**src/rtl/pipe_pkg.sv**
```systemverilog
// Shared Y86-64 pipeline definitions: instruction codes, register IDs and
// the E-stage register layout. Later stage registers (M, W) reuse this.
package pipe_pkg;

    localparam logic [3:0] I_HALT   = 4'h0;
    localparam logic [3:0] I_NOP    = 4'h1;
    localparam logic [3:0] I_RRMOVQ = 4'h2;
    localparam logic [3:0] I_IRMOVQ = 4'h3;
    localparam logic [3:0] I_RMMOVQ = 4'h4;
    localparam logic [3:0] I_MRMOVQ = 4'h5;
    localparam logic [3:0] I_OPQ    = 4'h6;
    localparam logic [3:0] I_JXX    = 4'h7;
    localparam logic [3:0] I_CALL   = 4'h8;
    localparam logic [3:0] I_RET    = 4'h9;
    localparam logic [3:0] I_PUSHQ  = 4'hA;
    localparam logic [3:0] I_POPQ   = 4'hB;

    localparam logic [3:0] RRSP  = 4'h4;
    localparam logic [3:0] RNONE = 4'hF;

    typedef struct packed {
        logic [3:0]  icode;
        logic [3:0]  ifun;
        logic [63:0] valA;
        logic [63:0] valB;
        logic [63:0] valC;
        logic [3:0]  dstE;
        logic [3:0]  dstM;
        logic [3:0]  srcA;
        logic [3:0]  srcB;
    } ereg_t;

    // A bubble and the reset state are the same: a NOP that writes nothing.
    localparam ereg_t E_BUBBLE = '{
        icode: I_NOP, ifun: 4'h0,
        valA: 64'd0, valB: 64'd0, valC: 64'd0,
        dstE: RNONE, dstM: RNONE, srcA: RNONE, srcB: RNONE
    };

endpackage

```
**src/rtl/pipe_hazard_ctl.sv**
```systemverilog
// Combinational hazard detection for the D/E boundary: load/use,
// mispredicted jump and ret in flight, plus the resulting stall/bubble lines.
module pipe_hazard_ctl
    import pipe_pkg::*;
(
    input  logic [3:0] d_icode,
    input  logic [3:0] d_srcA,
    input  logic [3:0] d_srcB,
    input  logic [3:0] E_icode,
    input  logic [3:0] E_dstM,
    input  logic [3:0] M_icode,
    input  logic       e_Cnd,
    output logic       load_use,
    output logic       mispredict,
    output logic       ret_inflight,
    output logic       F_stall,
    output logic       D_stall,
    output logic       D_bubble,
    output logic       E_bubble
);

    logic e_is_load;

    // Hazard conditions and the controls derived from them; stall beats bubble in D.
    always_comb begin
        e_is_load    = (E_icode == I_MRMOVQ) || (E_icode == I_POPQ);
        // RNONE in E_dstM must never match, even against an RNONE source.
        load_use     = e_is_load && (E_dstM != RNONE) &&
                       ((E_dstM == d_srcA) || (E_dstM == d_srcB));
        mispredict   = (E_icode == I_JXX) && !e_Cnd;
        ret_inflight = (d_icode == I_RET) || (E_icode == I_RET) || (M_icode == I_RET);
        F_stall      = load_use || ret_inflight;
        D_stall      = load_use;
        D_bubble     = mispredict || (ret_inflight && !load_use);
        E_bubble     = mispredict || load_use;
    end

endmodule

```
**src/rtl/execute_reg.sv**
```systemverilog
// Decode-to-execute pipeline register with integrated hazard control and
// saturating load/use and mispredict event counters.
module execute_reg
    import pipe_pkg::*;
#(
    parameter int CNT_W = 16
)
(
    input  logic             clk,
    input  logic             rst,
    input  logic [3:0]       d_icode,
    input  logic [3:0]       d_ifun,
    input  logic [63:0]      d_valA,
    input  logic [63:0]      d_valB,
    input  logic [63:0]      d_valC,
    input  logic [3:0]       d_dstE,
    input  logic [3:0]       d_dstM,
    input  logic [3:0]       d_srcA,
    input  logic [3:0]       d_srcB,
    input  logic [3:0]       M_icode,
    input  logic             e_Cnd,
    output logic [3:0]       E_icode,
    output logic [3:0]       E_ifun,
    output logic [63:0]      E_valA,
    output logic [63:0]      E_valB,
    output logic [63:0]      E_valC,
    output logic [3:0]       E_dstE,
    output logic [3:0]       E_dstM,
    output logic [3:0]       E_srcA,
    output logic [3:0]       E_srcB,
    output logic             F_stall,
    output logic             D_stall,
    output logic             D_bubble,
    output logic [CNT_W-1:0] lu_cnt,
    output logic [CNT_W-1:0] mp_cnt
);

    ereg_t e_q;
    ereg_t e_in;
    logic  load_use;
    logic  mispredict;
    logic  ret_inflight;
    logic  E_bubble;
    logic  unused_ret;

    pipe_hazard_ctl u_hazard (
        .d_icode     (d_icode),
        .d_srcA      (d_srcA),
        .d_srcB      (d_srcB),
        .E_icode     (e_q.icode),
        .E_dstM      (e_q.dstM),
        .M_icode     (M_icode),
        .e_Cnd       (e_Cnd),
        .load_use    (load_use),
        .mispredict  (mispredict),
        .ret_inflight(ret_inflight),
        .F_stall     (F_stall),
        .D_stall     (D_stall),
        .D_bubble    (D_bubble),
        .E_bubble    (E_bubble)
    );

    // ret_inflight only feeds the controls inside the hazard block.
    assign unused_ret = ret_inflight;

    assign e_in = '{
        icode: d_icode, ifun: d_ifun,
        valA: d_valA, valB: d_valB, valC: d_valC,
        dstE: d_dstE, dstM: d_dstM, srcA: d_srcA, srcB: d_srcB
    };

    // E register: reset, then bubble, then normal capture of decode outputs.
    always_ff @(posedge clk) begin
        if (rst || E_bubble) e_q <= E_BUBBLE;
        else                 e_q <= e_in;
    end

    // Saturating hazard event counters; a hazard on the reset edge is dropped.
    always_ff @(posedge clk) begin
        if (rst) begin
            lu_cnt <= '0;
            mp_cnt <= '0;
        end else begin
            if (load_use && (lu_cnt != '1))   lu_cnt <= lu_cnt + CNT_W'(1);
            if (mispredict && (mp_cnt != '1)) mp_cnt <= mp_cnt + CNT_W'(1);
        end
    end

    assign E_icode = e_q.icode;
    assign E_ifun  = e_q.ifun;
    assign E_valA  = e_q.valA;
    assign E_valB  = e_q.valB;
    assign E_valC  = e_q.valC;
    assign E_dstE  = e_q.dstE;
    assign E_dstM  = e_q.dstM;
    assign E_srcA  = e_q.srcA;
    assign E_srcB  = e_q.srcB;

endmodule

```
**config.mk**
```make
export PLATFORM = ihp-sg13g2
export DESIGN_NAME = execute_reg
export DESIGN_NICKNAME = d
export VERILOG_FILES = /design/src/rtl/pipe_pkg.sv /design/src/rtl/pipe_hazard_ctl.sv /design/src/rtl/execute_reg.sv
export SDC_FILE = /design/constraint.sdc
export NUM_CORES = 1
export LEC_CHECK = 0
export BUFFER_PORTS_ARGS = -buffer_cell sg13g2_buf_4
export CAP_MARGIN = 5
export CORE_ASPECT_RATIO = 2
export CORE_MARGIN = 20
export CORE_UTILIZATION = 42
export DETAILED_ROUTE_END_ITERATION = 10
export GPL_ROUTABILITY_DRIVEN = 0
export GPL_TIMING_DRIVEN = 0
export PLACE_DENSITY = 0.77
export RECOVER_POWER = 25
export SLEW_MARGIN = 10
export SYNTH_ARGS = -nofsm -noshare
export SYNTH_HDL_FRONTEND = slang
export SYNTH_SLANG_ARGS = --single-unit
```
**constraint.sdc**
```tcl
create_clock -name clk -period 1.1 [get_ports clk]
set_input_delay 0.055 -clock clk [delete_from_list [all_inputs] [get_ports clk]]
set_output_delay 0.055 -clock clk [all_outputs]
set_load 0.01 [all_outputs]
```
==> metrics.yaml, run 1 <==
cts:
  cts.sinks: 248
  htreeDepth: 3
  clk_transition_reported_paths_ps: 30
  cts_tree: "built"
  cts_inserted_buffers: 40
  insertion_delay_ps: 300
  clockBufferDepth: 3
  root_buffer: "buf_8"
place:
  hpwl_um: 38650
  port_buffers: 472
  dp_cells: 1430
flow_run:
  maxCapViolations: 0
setup_path:
  setup.worst_path.start_class: "flip-flop"
  reg2reg_slack_ps: -460
  ff2ff_path_depth: 13
  r2r_end: "E_valC[41]$_SDFF_PP0_"
  required_ps: 1270
  worstSetupEndpointType: "flip-flop"
  cp_max_fo: 8
  reg2reg_from: "E_dstM[1]$_SDFF_PP1_"
  path_class: "flip-flop to flip-flop"
  arrival_ps: 1740
sta:
  worst_slew_pin_slew_ps: 294.4
  finClkSkew_ps: 8.133
  fmax_mhz: 639.2
  setup_violations: 247
  slew-limit-headroom_pct: 88.26
  maxSlewViolCount: 0
  hold_viol: 0
  rsz0062_at_grt: "true"
  drv_fanout: 0
  period_minus_slack_ps: 1564
  setup_ws_ps: -464.5
  timing.final.crit_share_pct: 142.2
power_and_ir_drop:
  vdd_drop_max_v: 0.01003
  power_density_mw_per_mm2: 703.7
  leakage_uw: 0.7635
  p_total_uw: 23060
floorplan:
  num_io_pins: 474
  dieWidth_um: 179.1
  rows: 72
  die_area_sq_mm: 0.05696
  core_area_sq_mm: 0.03775
  num_tap_cells: 0
  die_y_um: 318.1
  initial_core_util_pct: 43.03
global_routing:
  grt_pass1_wl_um: 82830
  antenna_found_initial: 0
  gr-usage-all-layers_pct: 13.73
  grt_max_degree: 9
  first_global_vias: 8930
  gr-total-overflow: 0
synthesis:
  synth.yosys.seq_area_share_pct: 74.79
  syn_inst: 680
  synth-seq-cells: 248
  synthDistinctLibCells: 28
  synth_warnings: 1
  syn_area_per_cell_sq_um: 23.89
  synth_area_sq_mm: 0.01624
hold_path:
  min_to: "lu_cnt[2]$_SDFFE_PP0P_"
  worstHoldPathType: "input port to flip-flop"
  holdPathStages: 3
  hold_path.startpoint: "rst"
drt:
  viasPerCell: 5.147
  wl_um: 63210
  via_count: 9039
  drc_errors: 0
  dr.pass1.iters: 4
  wl_per_cell_um: 36.00
  drt-initial-drc-count: 689
  drtAntennaViolNets: 0
finish:
  mostFrequentLayoutCells: "buf_4, tiehi, dfrbpq_1, dlygate4sd3_1, and2_1"
  antennaDiodeCount: 0
  stdcell_count: 1756
  drive_gt1_share_pct: 33.26
  finalNetCount: 1980
  synthToLayoutAreaGrowth_pct: 101.8
  final_common_cell: "buf_4"
outcome:
  outcome: "finished, violations left"
  violations: "negative setup slack"
[worst max-delay path by stage]
stage	slack, ps	from	cells after the start	endpoint
after floorplan	-80	E_icode[3]$_SDFF_PP0_	7	lu_cnt[6]$_SDFFE_PP0P_
after global placement	-320	E_icode[3]$_SDFF_PP0_	8	E_valA[55]$_SDFF_PP0_
after detailed placement	-1440	E_icode[3]$_SDFF_PP0_	12	E_valB[19]$_SDFF_PP0_
after CTS	-380	E_dstM[0]$_SDFF_PP1_	12	E_valB[48]$_SDFF_PP0_
after global routing	-530	E_dstM[3]$_SDFF_PP1_	12	E_valB[49]$_SDFF_PP0_
final	-460	E_dstM[1]$_SDFF_PP1_	13	E_valC[41]$_SDFF_PP0_
[power breakdown]
group	switching [uW]	internal, uW	total (uW)
logic	973	1730	2710
clock network	2790	4820	7620
registers	122	12600	12700
[stage by stage]
| stage | util, % | TNS (ps) | worst slack, ps | hold slack (ps) | area [sq um] |
|---|---|---|---|---|---|
| after floorplan | - | -14680 | -83.50 | 141.5 | 18450 |
| after global placement | 67.01 | -64610 | -320.5 | 204.5 | 25300 |
| after detailed placement | 67.60 | -216330 | -1439 | 205.3 | 25520 |
| after CTS | 85.45 | -72510 | -383.7 | 126.5 | 32260 |
| after global routing | 86.81 | -104960 | -528.7 | 139.3 | 32780 |
| final | 86.81 | -87030 | -464.5 | 150.1 | 32780 |
[flip-flops by register name (all words and copies together) (netlist names)]
signal and flops:
E_valA 64, E_valB 64, E_valC 64, lu_cnt 16, mp_cnt 16, E_dstE 4, E_dstM 4, E_icode 4
E_ifun 4, E_srcA 4, E_srcB 4
[cell usage after synthesis]
library cell | instances | share of area (%)
nand4_1 | 16 | 1.1
or3_2 | 1 | 0.089
buf_2 | 18 | 1.0
and2_1 | 209 | 12
and4_1 | 7 | 0.63
and3_1 | 3 | 0.23
mux2_1 | 11 | 1.2
buf_4 | 3 | 0.27
xor2_1 | 4 | 0.36
nor2b_1 | 14 | 0.78
nand3_1 | 13 | 0.73
tiehi | 1 | 0.045
nor3_1 | 18 | 1.0
nor2_1 | 24 | 1.1
buf_1 | 15 | 0.67
xnor2_1 | 9 | 0.80
nor4_1 | 3 | 0.20
nand2b_1 | 20 | 1.1
o21ai_1 | 3 | 0.17
nand2_1 | 5 | 0.22
dfrbpq_1 | 248 | 75
a21o_1 | 1 | 0.078
nor3_2 | 1 | 0.10
inv_1 | 13 | 0.44
or2_1 | 2 | 0.11
a21oi_1 | 14 | 0.78
nand3b_1 | 2 | 0.16
a221oi_1 | 2 | 0.18
[cell families (layout without fill, tap and decap cells)]
| kind of cell | after synthesis | after routing | share of synthesized area, % |
|---|---|---|---|
| AOI/OAI and AO/OA | 20 | 20 | 1.206 |
| xor gates and xnor gates | 13 | 13 | 1.162 |
| buffers and inverters | 49 | 878 | 2.379 |
| DFF | 248 | 248 | 74.79 |
| muxes | 11 | 11 | 1.229 |
| other | 1 | 248 | 0.04468 |
| and+or+nand+nor | 338 | 338 | 19.19 |
[cell type report]
cell class | count | area (sq um)
Fill cell | 991 | 4979
Clock buffer | 41 | 1664
Multi-Input combinational cell | 382 | 3805
Sequential cell | 248 | 12190
Timing Repair Buffer | 793 | 12290
Tie cell | 248 | 1800
Inverter | 13 | 70.76
Buffer | 31 | 952.6
[critical path, cell delays in order, from the launching register on]
cell and delay (ps):
dfrbpq_2 210, buf_1 80, nand4_1 130, nand2_1 70, a221oi_1 40, buf_2 110
nor3_2 200, buf_16 140, buf_16 70, buf_4 90, buf_16 70, buf_16 60
buf_16 60, and2_1 110
[layer usage]
layer   GRT usage (%)  routed length [um]  share of wire, %  vias up
Metal5              0                   0                 0        -
Metal1              -                   -                 -     4311
Metal2          36.74               34640                55     4410
Metal4         0.5623                2794               4.4        0
Metal3          19.31               25780                41      318
[repair_timing]
action / CTS / global route
cloned: 0 / 0
gates resized for setup: 141 / 69
endpoints found under the hold margin: 216 / 0
endpoints found under the setup margin: 250 / 251
hold buffers: 216 / 0
pin swaps: 72 / 75
setup buffers: 25 / 50
(Power assumes the default switching activity.)
==> run 2, diff against run 1 <==
--- a/config.mk
+++ b/config.mk
@@ -13,7 +13,7 @@
 export DETAILED_ROUTE_END_ITERATION = 10
 export GPL_ROUTABILITY_DRIVEN = 0
 export GPL_TIMING_DRIVEN = 0
-export PLACE_DENSITY = 0.77
+export PLACE_DENSITY = 0.84
 export RECOVER_POWER = 25
 export SLEW_MARGIN = 10
 export SYNTH_ARGS = -nofsm -noshare
==> run 2 against run 1 <==
Effect of this change: non-clock buffer count is 26 higher; clock skew increased by 1.6 ps; via count up 5.0%; sequential cell count unchanged; sequential power barely moved; combinational power up 4%; the flow still finishes with violations (negative setup slack); utilization up 1.7 points; critical endpoint is now lu_cnt[13]$_SDFFE_PP0P_; count of clock-buffer cells in the layout unchanged; register-to-register slack worse by 70 ps; first-iteration DRC count grew 0.29%; sequential share of layout area decreased by 0.70 points; hold slack got worse by 18 ps.
==> metrics.yaml, run 2 (synthesis gave the netlist of run 1 again) <==
setup_path:
  cp_max_fo: 5  # -3
  arrival_ps: 1770  # +30 ps
  path_class: "flip-flop to flip-flop"
  setup.worst_path.start_class: "flip-flop"
  required_ps: 1230  # -40 ps
  worstSetupEndpointType: "flip-flop"
hold_path:
  worstHoldPathType: "input port to flip-flop"
finish:
  fillers: 933  # -5.9%
  fin_util_pct: 88.49  # +1.7 points
  mostFrequentLayoutCells: "buf_4, tiehi, dfrbpq_1, dlygate4sd3_1, and2_1"
  stdcell_count: 1782  # +1.5%
  finalNetCount: 2006  # +1.3%
  antennaDiodeCount: 0  # unchanged
  final_common_cell: "buf_4"
  drive_gt1_share_pct: 33.95  # +0.69 points
  synthToLayoutAreaGrowth_pct: 105.7
global_routing:
  antenna_found_initial: 0  # unchanged
  gr-usage-all-layers_pct: 14.54  # +0.81 points
  grt_max_degree: 9  # unchanged
  grt_pass1_wl_um: 87740  # +5.9%
  gr-total-overflow: 0  # unchanged
  first_global_vias: 9379  # +5.0%
place:
  port_buffers: 472  # unchanged
  hpwl_um: 38380  # -0.68%
  dp_cells: 1430  # unchanged
drt:
  via_count: 9492  # +5.0%
  dr.pass1.iters: 4  # unchanged
  wl_metal2_um: 36050  # +4.1%
  wl_um: 68150  # +7.8%
  drtAntennaViolNets: 0  # unchanged
  viasPerCell: 5.327  # +3.5%
  drt-initial-drc-count: 691  # +0.29%
  drc_errors: 0  # unchanged
  wl_metal3_um: 27400  # +6.3%
  metal4WireLength_um: 4702  # +68%
  wl_per_cell_um: 38.24  # +6.2%
flow_run:
  maxCapViolations: 0  # unchanged
cts:
  clockBufferDepth: 3  # unchanged
  htreeDepth: 3  # unchanged
  insertion_delay_ps: 290  # about the same
  cts_inserted_buffers: 40  # unchanged
  root_buffer: "buf_8"
  cts.sinks: 248  # unchanged
  cts_tree: "built"
  clk_transition_reported_paths_ps: 30  # about the same
power_and_ir_drop:
  vdd_drop_max_v: 0.01418  # +41%
  leakage_uw: 0.7413  # -2.9%
  power_density_mw_per_mm2: 693.7  # -1.4%
sta:
  fmax_mhz: 611.1  # -4.4%
  finClkSkew_ps: 9.732  # +1.599 ps
  setup_ws_ps: -536.4  # -71.96 ps
  tns_ps: -100860  # -13830 ps
  worst_slew_pin_slew_ps: 303.9  # +9.485 ps
  timing.final.crit_share_pct: 148.8  # +6.5 points
  slew-limit-headroom_pct: 87.88  # -0.38 points
  drv_fanout: 0  # unchanged
  period_minus_slack_ps: 1636  # +71.96 ps
  hold_viol: 0  # unchanged
  rsz0062_at_grt: "true"
  setup_violations: 251  # +1.6%
  maxSlewViolCount: 0  # unchanged
floorplan:
  die_y_um: 318.1  # unchanged
  rows: 72  # unchanged
  num_tap_cells: 0  # unchanged
  core_area_sq_mm: 0.03775  # unchanged
  dieWidth_um: 179.1  # unchanged
  die_area_sq_mm: 0.05696  # unchanged
  initial_core_util_pct: 43.03  # unchanged
  num_io_pins: 474  # unchanged
outcome:
  violations: "negative setup slack"
  outcome: "finished, violations left"
run 2: layer usage:
metal | vias up | share of wire (%) | GRT usage, %
Metal5 | - | 0 | 0
Metal1 | 4355 | - | -
Metal2 | 4662 | 53 | 38.58
Metal3 | 475 | 40 | 20.50
Metal4 | 0 | 6.9 | 0.8781
run 2: final cells by class:
cell class | count | area (sq um) | area share [%]
clock buffer | 41 | 1664 | 4.980
tie | 248 | 1800 | 5.387
multi-input combinational | 382 | 3850 | 11.52
sequential | 248 | 12200 | 36.50
timing repair buffer | 822 | 12870 | 38.52
inverter | 13 | 70.76 | 0.2118
buffer | 28 | 959.8 | 2.873
run 2: what timing repair did:
item | in CTS | in global routing
setup buffers | 54 | 62
hold buffers | 216 | 0
setup endpoints to repair | 248 | 251
pin swaps | 169 | 73
hold endpoints to repair | 216 | 0
resized for setup | 187 | 101
run 2: worst paths after layout:
kind / from / slack [ps] / to / cells after the start
setup / recovery: E_dstM[0]$_SDFF_PP1_ / -540 / lu_cnt[13]$_SDFFE_PP0P_ / 10
hold / removal: rst / 130 / lu_cnt[2]$_SDFFE_PP0P_ / 3
setup reg to reg: E_dstM[0]$_SDFF_PP1_ / -540 / lu_cnt[13]$_SDFFE_PP0P_ / 10
hold reg to reg: mp_cnt[14]$_SDFFE_PP0P_ / 350 / mp_cnt[13]$_SDFFE_PP0P_ / 2
run 2: worst max-delay path, stage by stage (launching register included):
cell      delay [ps]
dfrbpq_2         230
xnor2_1          120
nand4_1          140
a221oi_1         210
buf_2            150
buf_8             90
buf_16            70
buf_16            60
buf_1            130
nand4_1          130
a221oi_1         160
run 2: through the flow:
stage               instance area, sq um  setup slack, ps  total power, uW  hold WS (ps)
floorplan                          18450           -83.50            13340         141.5
global placement                   25300           -314.4            14420         204.5
detailed placement                 25520            -1391            14510         205.3
CTS                                33020           -376.8            22850         75.76
global route                       33410           -570.2            23630         100.3
finish                             33410           -536.4            23180         131.9
run 2: report_power, final:
group,switching (uW),internal [uW]
Clock,2780,4830
Combinational,1010,1810
Sequential,128,12600
